File: config.mk
export PLATFORM = ihp-sg13g2
export DESIGN_NAME = param_shift_reg
export DESIGN_NICKNAME = d
export VERILOG_FILES = /design/src/rtl/param_shift_reg.sv
export SDC_FILE = /design/constraint.sdc
export NUM_CORES = 1
export LEC_CHECK = 0
export ABC_CLOCK_PERIOD_IN_PS = 1020
export BUFFER_PORTS_ARGS = -buffer_cell sg13g2_buf_4
export CORE_AREA = 20 20 83 86
export CTS_BUF_LIST = sg13g2_buf_16
export DETAILED_ROUTE_END_ITERATION = 10
export DIE_AREA = 0 0 103 106
export PLACE_DENSITY = 0.62
export RECOVER_POWER = 100
export REMOVE_ABC_BUFFERS = 1
export SYNTH_ARGS = -nofsm -noshare
export SYNTH_HDL_FRONTEND = slang
export SYNTH_SLANG_ARGS = --single-unit
File: constraint.sdc
create_clock -name clk -period 1.02 [get_ports clk]
set_clock_uncertainty 0.15 [all_clocks]
set_input_delay 0.051 -clock clk [delete_from_list [all_inputs] [get_ports clk]]
set_output_delay 0.051 -clock clk [all_outputs]
set_load 0.02 [all_outputs]
File: src/rtl/param_shift_reg.sv
// rtl/param_shift_reg.sv - WIDTH-bit universal shift register with word-completion counter.
// Optional: PARAM_SHIFT_REG_ROTATE_EN turns both shift modes into rotates (serial inputs ignored).
module param_shift_reg #(
  parameter int               WIDTH   = 8,
  parameter logic [WIDTH-1:0] RST_VAL = '0,
  parameter int               CNT_W   = $clog2(WIDTH)
) (
  input  logic             clk,
  input  logic             rst,
  input  logic             en,
  input  logic [1:0]       mode,
  input  logic             sin_r,
  input  logic             sin_l,
  input  logic [WIDTH-1:0] pdin,
  output logic [WIDTH-1:0] q,
  output logic             sout_r,
  output logic             sout_l,
  output logic [CNT_W-1:0] shift_cnt,
  output logic             word_done
);

  localparam logic [1:0]       MODE_HOLD  = 2'b00;
  localparam logic [1:0]       MODE_RIGHT = 2'b01;
  localparam logic [1:0]       MODE_LEFT  = 2'b10;
  localparam logic [1:0]       MODE_LOAD  = 2'b11;
  localparam logic [CNT_W-1:0] LAST_CNT   = CNT_W'(WIDTH - 1);

  logic [WIDTH-1:0] r_q;
  logic [CNT_W-1:0] r_cnt;
  logic             r_done;

  logic [WIDTH-1:0] w_q_next;
  logic [CNT_W-1:0] w_cnt_next;
  logic             w_done_next;
  logic             w_in_r;
  logic             w_in_l;
  logic             w_shift;

`ifdef PARAM_SHIFT_REG_ROTATE_EN
  assign w_in_r = r_q[0];
  assign w_in_l = r_q[WIDTH-1];
`else
  assign w_in_r = sin_r;
  assign w_in_l = sin_l;
`endif

  assign w_shift = en && (mode == MODE_RIGHT || mode == MODE_LEFT);

  always_comb begin
    w_q_next    = r_q;
    w_cnt_next  = r_cnt;
    w_done_next = 1'b0;
    if (en) begin
      case (mode)
        MODE_HOLD:  w_q_next = r_q;
        MODE_RIGHT: w_q_next = {w_in_r, r_q[WIDTH-1:1]};
        MODE_LEFT:  w_q_next = {r_q[WIDTH-2:0], w_in_l};
        MODE_LOAD: begin
          w_q_next   = pdin;
          w_cnt_next = '0;
        end
        default:    w_q_next = r_q;
      endcase
    end
    // Both shift directions advance one shared word counter.
    if (w_shift) begin
      if (r_cnt == LAST_CNT) begin
        w_cnt_next  = '0;
        w_done_next = 1'b1;
      end else begin
        w_cnt_next  = r_cnt + 1'b1;
      end
    end
  end

  always_ff @(posedge clk or negedge rst) begin
    if (!rst) begin
      r_q    <= RST_VAL;
      r_cnt  <= '0;
      r_done <= 1'b0;
    end else begin
      r_q    <= w_q_next;
      r_cnt  <= w_cnt_next;
      r_done <= w_done_next;
    end
  end

  assign q         = r_q;
  assign sout_r    = r_q[0];
  assign sout_l    = r_q[WIDTH-1];
  assign shift_cnt = r_cnt;
  assign word_done = r_done;

endmodule

==> flow_summary_export.csv, run 1 <==
group,metric,value,unit
routing,dr.pass1.iters,4,
global_route,metal2_usage,0.112,
clocking,cts_setup_buffers,0,
routing,wl_metal2,1.72,mm
layout,n_antenna_cell,0,
layout,layout-drive-gt1-share,0.220,
die,pin_count,29,
synthesis,synth.area.mux_share,0.113,
synthesis,synth_comb_area_leader,"compound AO/OA/AOI/OAI gates",
clocking,holdBufCountCts,3,
global_route,first_global_vias,716,
timing,worst_slew_pin_slew,235,ps
clocking,clock_sinks,12,
timing,rsz0062_at_grt,"false",
pwr,ir_drop,0.00294,V
min_path,min_path_cells,3,
placed_design,io_buffers,28,
global_route,grt_pass1_wl,4.84,mm
synthesis,synth_compound_area_frac,0.253,
placed_design,placed_cells,103,
layout,multi_input_area,624,µm²
worst_setup_path,reg2reg_depth,3,
die,initial_core_util,0.353,
die,rows,16,
routing,drc,0,
min_path,min_to,"shift_cnt[2]",
global_route,antenna_found_initial,0,
clocking,clkTransAtPathRegs,20,ps
clocking,cts_made_buffers,3,
routing,drtIter0Drc,68,
synthesis,synth_top_area_frac,0.441,
routing,ant_nets,0,
global_route,grtUsageTotal,0.0412,
layout,syn2layout_area_growth,32.0,%
routing,metal4WireLength,97,µm
synthesis,synthFlopType,"dfrbpq_1",
pwr,leakagePower,135,nW
global_route,gr-usage-metal4,0.00230,
layout,n_fill_cell,245,
synthesis,synth_area_leader_cell,"dfrbpq_1",
worst_setup_path,start_kind,"register",
placed_design,hpwl,2.34,mm
pwr,cellPowerDensity,980,mW/mm²
clocking,htreeDepth,1,
worst_setup_path,cp.arrival,810,ps
clocking,clock_path_buffers,2,
clocking,cts-resized-gates,0,
synthesis,synthXorXnorAreaFrac,0.0109,
synthesis,ys_ff_latch,12,
timing,relSlewSlack,0.906,
die,die-area,0.0109,mm²
timing,final_min_period_over_clock_period,0.938,
worst_setup_path,worst_ep_required_time,870,ps
routing,wl_metal3,1.38,mm
worst_setup_path,critical_path_class,"register to register",
die,die_h,106,µm
synthesis,synth.distinct_cells,22,
timing,fmax,1.04,GHz
routing,wl,3.19,mm
timing,period_needed,957,ps
synthesis,syn_avg_cell_area,17.8,µm²
pwr,total_power,1.73,mW
timing,setup_viol,0,
timing,finalSetupTns,0,ps
layout,seqCellArea,588,µm²
timing,slew_violations,0,
timing,final_hold_viol_count,0,
global_route,overflow,0,
clocking,cts_root_buffer,"buf_16",
routing,num_vias,720,
layout,nNetsFinal,126,
global_route,metal3_usage,0.0589,
synthesis,netlist_instances,75,
timing,drv_fanout,0,
clocking,worstSkewPairLatency,120,ps
placed_design,place.gp.congestion,0.533,
global_route,grt_busiest_layer,"Metal2",
routing,avgViaCountPerCell,6.61,
min_path,hp-class,"primary input to register",
routing,wl_per_cell,29.3,µm
global_route,grt_max_degree,9,
synthesis,ys_warn_count,1,
die,core,0.00377,mm²
min_path,min_from,"mode[1]",
synthesis,synth_area_leaders,"dfrbpq_1, a22oi_1, mux2_1",
synthesis,yosys.area_share.simple,0.0926,
die,taps,0,
worst_setup_path,cp-end-kind,"register",
die,fp.dieW,103,µm
status,outcome,"finished, final reports clean",
worst_setup_path,reg2reg_from,"shift_cnt[0]",
job,drv_cap,0,
worst_setup_path,worst-r2r-setup-slack,60,ps
worst_setup_path,r2r-end,"shift_cnt[2]",
layout,final_common_cell,"buf_1",
synthesis,ys_seq_area_frac,0.441,
synthesis,netlist_area,0.00133,mm²
worst_setup_path,cp_max_fo,8,
layout,layout_common_cells,"buf_1, a22oi_1, dfrbpq_1",
layout,stdcell_count,109,
clocking,tritoncts,"built",
==> kinds of logic after synthesis <==
family                 Yosys count
multiplexers                     8
AO/OA/AOI/OAI                   32
AND/OR/NAND/NOR                 12
XOR/XNOR                         1
buffers and inverters           10
flip-flops                      12
==> how the worst max path moves through the flow <==
stage	startpoint	endpoint	slack [ps]	cells after the start
6_report	shift_cnt[0]	shift_cnt[2]	60	3
5_1_grt	mode[0]	q[6]	30	5
4_1_cts	shift_cnt[0]	shift_cnt[2]	100	3
3_5_place_dp	mode[0]	q[6]	100	5
3_3_place_gp	mode[0]	q[5]	100	5
2_1_floorplan	shift_cnt[0]	shift_cnt[2]	80	3
==> synthesized netlist by cell type, types with 3 or more instances <==
cell and count:
mux2_2 3, mux2_1 5, buf_8 3, dfrbpq_1 12
a22oi_1 18, o21ai_1 9
==> area by class of cell <==
cell class,count,share of cell area
clock buffers,3,0.0773
multi-input cells,53,0.355
inverters,4,0.0144
flip-flops and latches,12,0.334
repair buffers,37,0.220
==> layer usage <==
layer | up-vias | part of all wire
Metal1 | 367 | -
Metal2 | 336 | 0.54
Metal5 | - | 0
Metal3 | 17 | 0.43
Metal4 | 0 | 0.030
==> critical path: stages, from the launching register on <==
cell,delay [ps]
dfrbpq_1,240
and2_1,170
a21o_1,130
and4_1,150
==> sequential cells by signal, indices dropped and copies added (netlist names) <==
register	flops
shift_cnt	3
q	8
word_done	1
==> stage by stage <==
step	hold WS [ps]	cell area (µm²)	worst slack, ps	util
2_1_floorplan	-18.1	1240	85.0	-
6_report	36.4	1760	62.9	0.466
5_1_grt	41.5	1760	33.1	0.466
3_3_place_gp	90.8	1690	104	0.449
4_1_cts	2.61	1880	96.5	0.498
3_5_place_dp	81.3	1690	100	0.449
==> report_power, final <==
part / switching [mW] / internal (mW) / total [mW]
logic: 0.182 / 0.150 / 0.332
registers: 0.0682 / 0.754 / 0.822
clock network: 0.143 / 0.428 / 0.571
(Power assumes the default switching activity.)
==> inputs of run 2 (changes only) <==
--- a/config.mk
+++ b/config.mk
@@ -5,7 +5,7 @@
 export SDC_FILE = /design/constraint.sdc
 export NUM_CORES = 1
 export LEC_CHECK = 0
-export ABC_CLOCK_PERIOD_IN_PS = 1020
+export ABC_CLOCK_PERIOD_IN_PS = 1000
 export BUFFER_PORTS_ARGS = -buffer_cell sg13g2_buf_4
 export CORE_AREA = 20 20 83 86
 export CTS_BUF_LIST = sg13g2_buf_16
@@ -13,7 +13,6 @@
 export DIE_AREA = 0 0 103 106
 export PLACE_DENSITY = 0.62
 export RECOVER_POWER = 100
-export REMOVE_ABC_BUFFERS = 1
 export SYNTH_ARGS = -nofsm -noshare
 export SYNTH_HDL_FRONTEND = slang
 export SYNTH_SLANG_ARGS = --single-unit
==> constraint.sdc (replaced) <==
create_clock -name clk -period 1 [get_ports clk]
set_clock_uncertainty 0.15 [all_clocks]
set_input_delay 0.05 -clock clk [delete_from_list [all_inputs] [get_ports clk]]
set_output_delay 0.05 -clock clk [all_outputs]
set_load 0.02 [all_outputs]
==> run 2 against run 1 <==
Against the previous run:
- core utilization increased by 0.34 points
- register-to-register slack better by 20 ps
- worst hold slack lost 3.2 ps
- critical path depth did not move
- sequential power increased by 2%
- largest power group unchanged
- worst setup slack gained 15 ps
- largest cell class unchanged
- via count shrank 1.8%
- critical path type unchanged
- combinational power is 2% higher
- wire length down 3.7%
==> flow_summary_export.csv, run 2 (synthesized netlist as in run 1, its figures left out) <==
group,metric,value,unit
routing,ant_nets,0,
die,fp.dieW,103,µm
min_path,min_path_cells,3,
worst_setup_path,r2r-end,"shift_cnt[2]",
layout,largest_register_ffs,8,
min_path,min_to,"word_done",
min_path,hp-class,"primary input to register",
timing,rsz0062_at_grt,"false",
routing,metal4WireLength,89,µm
pwr,switchingPower,0.389,mW
worst_setup_path,worst-r2r-setup-slack,80,ps
placed_design,placed_cells,104,
global_route,grt_max_degree,9,
layout,final_common_cell,"buf_1",
routing,dr.pass1.iters,4,
timing,fmax,1.08,GHz
pwr,cellPowerDensity,986,mW/mm²
clocking,cts_made_buffers,3,
worst_setup_path,slowest_delay,230,ps
global_route,overflow,0,
global_route,antenna_found_initial,0,
worst_setup_path,cp.arrival,770,ps
global_route,grtUsageTotal,0.0399,
synthesis,syn_nets,90,
die,taps,0,
routing,wl_per_cell,27.9,µm
clocking,htreeDepth,1,
global_route,grt_pass1_wl,4.63,mm
global_route,first_global_vias,694,
clocking,cts_root_buffer,"buf_16",
worst_setup_path,path_cells,"and2_1 -> a21o_1 -> and4_1",
routing,wl_metal2,1.77,mm
clocking,clock_sinks,12,
pwr,p_sw_frac,0.222,
timing,setup_viol,0,
layout,n_antenna_cell,0,
min_path,min_from,"mode[1]",
worst_setup_path,critPathSlowestCell,"dfrbpq_1",
placed_design,io_buffers,28,
pwr,leakagePower,136,nW
pwr,pwr-share-comb,0.193,
placed_design,hpwl,2.41,mm
worst_setup_path,start_kind,"register",
timing,drv_fanout,0,
pwr,p_clk_frac,0.328,
timing,period_needed,922,ps
clocking,worstSkewPairLatency,120,ps
die,initial_core_util,0.353,
routing,drc,0,
status,outcome,"finished, final reports clean",
worst_setup_path,cp-end-kind,"register",
timing,hold_ws,33.2,ps
die,pin_count,29,
die,die-area,0.0109,mm²
die,core,0.00377,mm²
pwr,p_int,1.36,mW
clocking,clock_path_buffers,2,
layout,n_fill_cell,237,
routing,drtIter0Drc,73,
layout,post-route-util,0.470,
job,drv_cap,0,
placed_design,place.gp.congestion,0.486,
routing,wl,3.07,mm
routing,num_vias,707,
clocking,cts-resized-gates,0,
layout,layout-drive-gt1-share,0.227,
timing,slew_violations,0,
timing,worst_slew_pin_slew,246,ps
worst_setup_path,cp_top_family,"simple AND/OR/NAND/NOR gates",
pwr,p_seq_frac,0.479,
timing,relSlewSlack,0.902,
timing,final_min_period_over_clock_period,0.922,
layout,stdcell_count,110,
clocking,clkTransAtPathRegs,20,ps
worst_setup_path,critPathBufInv,0,
die,rows,16,
layout,syn2layout_area_growth,32.9,%
timing,final_hold_viol_count,0,
routing,wl_metal3,1.19,mm
die,die_h,106,µm
worst_setup_path,reg2reg_depth,3,
worst_setup_path,critical_path_class,"register to register",
worst_setup_path,reg2reg_from,"shift_cnt[0]",
timing,finalSetupTns,0,ps
pwr,ir_drop,0.00759,V
layout,nNetsFinal,127,
clocking,tritoncts,"built",
worst_setup_path,worst_ep_required_time,850,ps
layout,layout_common_cells,"buf_1, a22oi_1, buf_4",
routing,avgViaCountPerCell,6.43,
worst_setup_path,cp_max_fo,8,
[run 2: power groups by stage]
stage	clock (mW)	sequential [mW]	combinational, mW
floorplan	0	0.880	0.169
global placement	0	0.847	0.400
detailed placement	0	0.850	0.403
CTS	0.582	0.845	0.414
global route	0.601	0.849	0.369
finish	0.573	0.838	0.337
[run 2: per-layer routing]
metal / share of wire / vias up / GRT usage
Metal1: - / 364 / -
Metal2: 0.58 / 320 / 0.114
Metal3: 0.39 / 21 / 0.0543
Metal4: 0.029 / 2 / 0
Metal5: 0.0062 / - / 0
[run 2: worst reg2reg max path, stage delays in order (launching register included)]
cell,delay (ps)
dfrbpq_1,230
and2_1,160
a21o_1,120
and4_1,140
[run 2: through the flow]
stage	total power [mW]	setup WS [ps]	instance area, µm²
2_1_floorplan	1.05	65.0	1330
3_3_place_gp	1.25	111	1710
3_5_place_dp	1.25	82.9	1710
4_1_cts	1.84	83.5	1890
5_1_grt	1.82	34.5	1770
6_report	1.75	78.2	1770
[run 2: layout make-up]
| class | count | area (µm²) | area share |
|---|---|---|---|
| Multi-Input combinational cell | 53 | 624 | 0.352 |
| Sequential cell | 12 | 588 | 0.332 |
| Timing Repair Buffer | 38 | 399 | 0.225 |
| Clock buffer | 3 | 136 | 0.0768 |
| Inverter | 4 | 25.4 | 0.0143 |
[run 2: how the worst max path moves through the flow]
stage	start	endpoint	slack, ps	cells after the start
4_1_cts	shift_cnt[0]	shift_cnt[2]	80	3
3_3_place_gp	shift_cnt[0]	shift_cnt[2]	110	3
6_report	shift_cnt[0]	shift_cnt[2]	80	3
3_5_place_dp	shift_cnt[0]	shift_cnt[2]	80	3
5_1_grt	shift_cnt[0]	shift_cnt[2]	30	3
2_1_floorplan	shift_cnt[0]	shift_cnt[2]	60	3
[run 2: repair_timing]
item / in CTS / in global routing
hold buffers: 3 / 0
setup buffers: 0 / 0
hold endpoints to repair: 4 / 0
==> inputs of run 3 (changes only) <==
==> constraint.sdc (replaced) <==
create_clock -name clk -period 1 [get_ports clk]
set_clock_uncertainty 0.15 [all_clocks]
set_input_delay 0 -clock clk [delete_from_list [all_inputs] [get_ports clk]]
set_output_delay 0 -clock clk [all_outputs]
set_load 0.02 [all_outputs]
==> run 3 against run 2 <==
Against the previous run:
- wire length fell by 0.85%
- worst setup slack worse by 7.8 ps
- core utilization up 0.87 points
- via count fell by 2.4%
- design area is 1.8% higher
- die area unchanged
- critical path depth is the same
- first-iteration DRC count is 70% lower
- worst hold slack lost 30 ps
- global-route usage is 0.14 points higher
- largest cell class unchanged
- highest routed layer is now Metal4
==> flow_summary_export.csv, run 3 (synthesized netlist as in run 1, its figures left out) <==
group,metric,value,unit
worst_setup_path,path_cells,"and2_1 -> a21o_1 -> and4_1",
worst_setup_path,cp_max_fo,8,
worst_setup_path,cp-end-kind,"register",
worst_setup_path,critical_path_class,"register to register",
clocking,htreeDepth,1,
routing,avgViaCountPerCell,6.22,
timing,relSlewSlack,0.911,
worst_setup_path,startpoint,"shift_cnt[0]",
routing,metal4WireLength,21,µm
pwr,p_clk_frac,0.328,
layout,layout-drive-gt1-share,0.234,
routing,ant_nets,0,
pwr,pwr-share-comb,0.194,
clocking,clkTransAtPathRegs,20,ps
routing,num_vias,690,
pwr,switchingPower,0.390,mW
routing,wl_per_cell,27.4,µm
worst_setup_path,cp_num_cells,3,
layout,largest_register_ffs,8,
pwr,ir_drop,0.00494,V
layout,n_antenna_cell,0,
worst_setup_path,reg2reg_from,"shift_cnt[0]",
layout,n_fill_cell,229,
timing,finalSetupTns,0,ps
placed_design,place.gp.congestion,0.487,
timing,worst_slew_pin_slew,222,ps
global_route,overflow,0,
clocking,worstSkewPairLatency,120,ps
global_route,grtUsageTotal,0.0413,
pwr,leakagePower,137,nW
die,rows,16,
timing,setup_viol,0,
routing,wl_metal3,1.28,mm
placed_design,io_buffers,28,
worst_setup_path,reg2reg_depth,3,
layout,seqCellArea,588,µm²
pwr,p_seq_frac,0.478,
die,taps,0,
die,initial_core_util,0.353,
timing,drv_fanout,0,
worst_setup_path,critPathSlowestCell,"dfrbpq_1",
global_route,grt_max_degree,9,
job,drv_cap,0,
worst_setup_path,cp_top_family,"simple AND/OR/NAND/NOR gates",
layout,post-route-util,0.478,
die,fp.dieW,103,µm
layout,nNetsFinal,128,
routing,drc,0,
die,core,0.00377,mm²
synthesis,syn_nets,90,
clocking,cts_made_buffers,3,
clocking,cts_root_buffer,"buf_16",
pwr,cellPowerDensity,972,mW/mm²
layout,multi_input_area,624,µm²
pwr,p_sw_frac,0.222,
worst_setup_path,cp.arrival,780,ps
layout,syn2layout_area_growth,35.4,%
clocking,clock_path_buffers,2,
status,outcome,"finished, final reports clean",
min_path,hp-class,"primary input to register",
clocking,clock_sinks,12,
global_route,grt_pass1_wl,4.79,mm
worst_setup_path,r2r-end,"shift_cnt[2]",
worst_setup_path,endpoint,"shift_cnt[2]",
die,pin_count,29,
clocking,tritoncts,"built",
placed_design,hpwl,2.33,mm
worst_setup_path,critPathBufInv,0,
worst_setup_path,start_kind,"register",
timing,period_needed,930,ps
routing,drtIter0Drc,22,
worst_setup_path,worst_ep_required_time,850,ps
worst_setup_path,slowest_delay,240,ps
pwr,p_int,1.37,mW
timing,final_hold_viol_count,0,
timing,rsz0062_at_grt,"false",
routing,wl,3.05,mm
worst_setup_path,worst-r2r-setup-slack,70,ps
timing,slew_violations,0,
timing,fmax,1.08,GHz
die,die_h,106,µm
global_route,first_global_vias,718,
routing,dr.pass1.iters,4,
layout,layout_common_cells,"a22oi_1, buf_1, buf_4",
die,die-area,0.0109,mm²
global_route,antenna_found_initial,0,
routing,wl_metal2,1.75,mm
timing,final_min_period_over_clock_period,0.930,
[run 3: worst min-delay path, stage by stage]
cell and delay, ps:
buf_4 70, nor2b_1 100, a221oi_1 70
[run 3: area by class of cell]
class                           instances  area share
Sequential cell                        12       0.326
Clock buffer                            3      0.0754
Timing Repair Buffer                   39       0.240
Inverter                                4      0.0131
Multi-Input combinational cell         53       0.346
[run 3: what timing repair did]
| action | in CTS | in global routing |
|---|---|---|
| gates resized for setup | 0 | 0 |
| hold buffers | 5 | 0 |
| setup buffers | 0 | 0 |
| hold endpoints to repair | 12 | 0 |
[run 3: how the worst min path moves through the flow]
| stage | slack (ps) | cells past startpoint | start | to |
|---|---|---|---|---|
| 2_1_floorplan | -70 | 1 | en | shift_cnt[1] |
| 3_3_place_gp | 40 | 2 | en | word_done |
| 3_5_place_dp | 30 | 2 | en | shift_cnt[1] |
| 4_1_cts | 3 | 3 | mode[1] | shift_cnt[1] |
| 5_1_grt | 20 | 3 | mode[1] | shift_cnt[1] |
| 6_report | 3 | 3 | mode[1] | shift_cnt[1] |
[run 3: per-stage QoR]
step	instances	hold slack (ps)	setup WS, ps	power, mW	area (µm²)
after detailed placement	103	32.5	84.8	1.25	1690
after CTS	111	3.03	79.1	1.84	1910
final	111	3.34	70.4	1.75	1810
after floorplan	75	-67.4	65.0	1.05	1330
after global routing	111	21.2	24.6	1.82	1810
after global placement	103	37.7	114	1.24	1690
[run 3: per-layer routing]
metal | track usage | share of wire | vias up
Metal5 | 0 | 0 | -
Metal3 | 0.0616 | 0.42 | 6
Metal4 | 0 | 0.0069 | 0
Metal2 | 0.111 | 0.57 | 317
Metal1 | - | - | 367
[run 3: power groups by stage]
| stage | clock (mW) | combinational, mW | sequential (mW) |
|---|---|---|---|
| after CTS | 0.583 | 0.414 | 0.845 |
| after detailed placement | 0 | 0.398 | 0.851 |
| after floorplan | 0 | 0.169 | 0.880 |
| after global placement | 0 | 0.397 | 0.846 |
| final | 0.575 | 0.341 | 0.839 |
| after global routing | 0.599 | 0.373 | 0.851 |
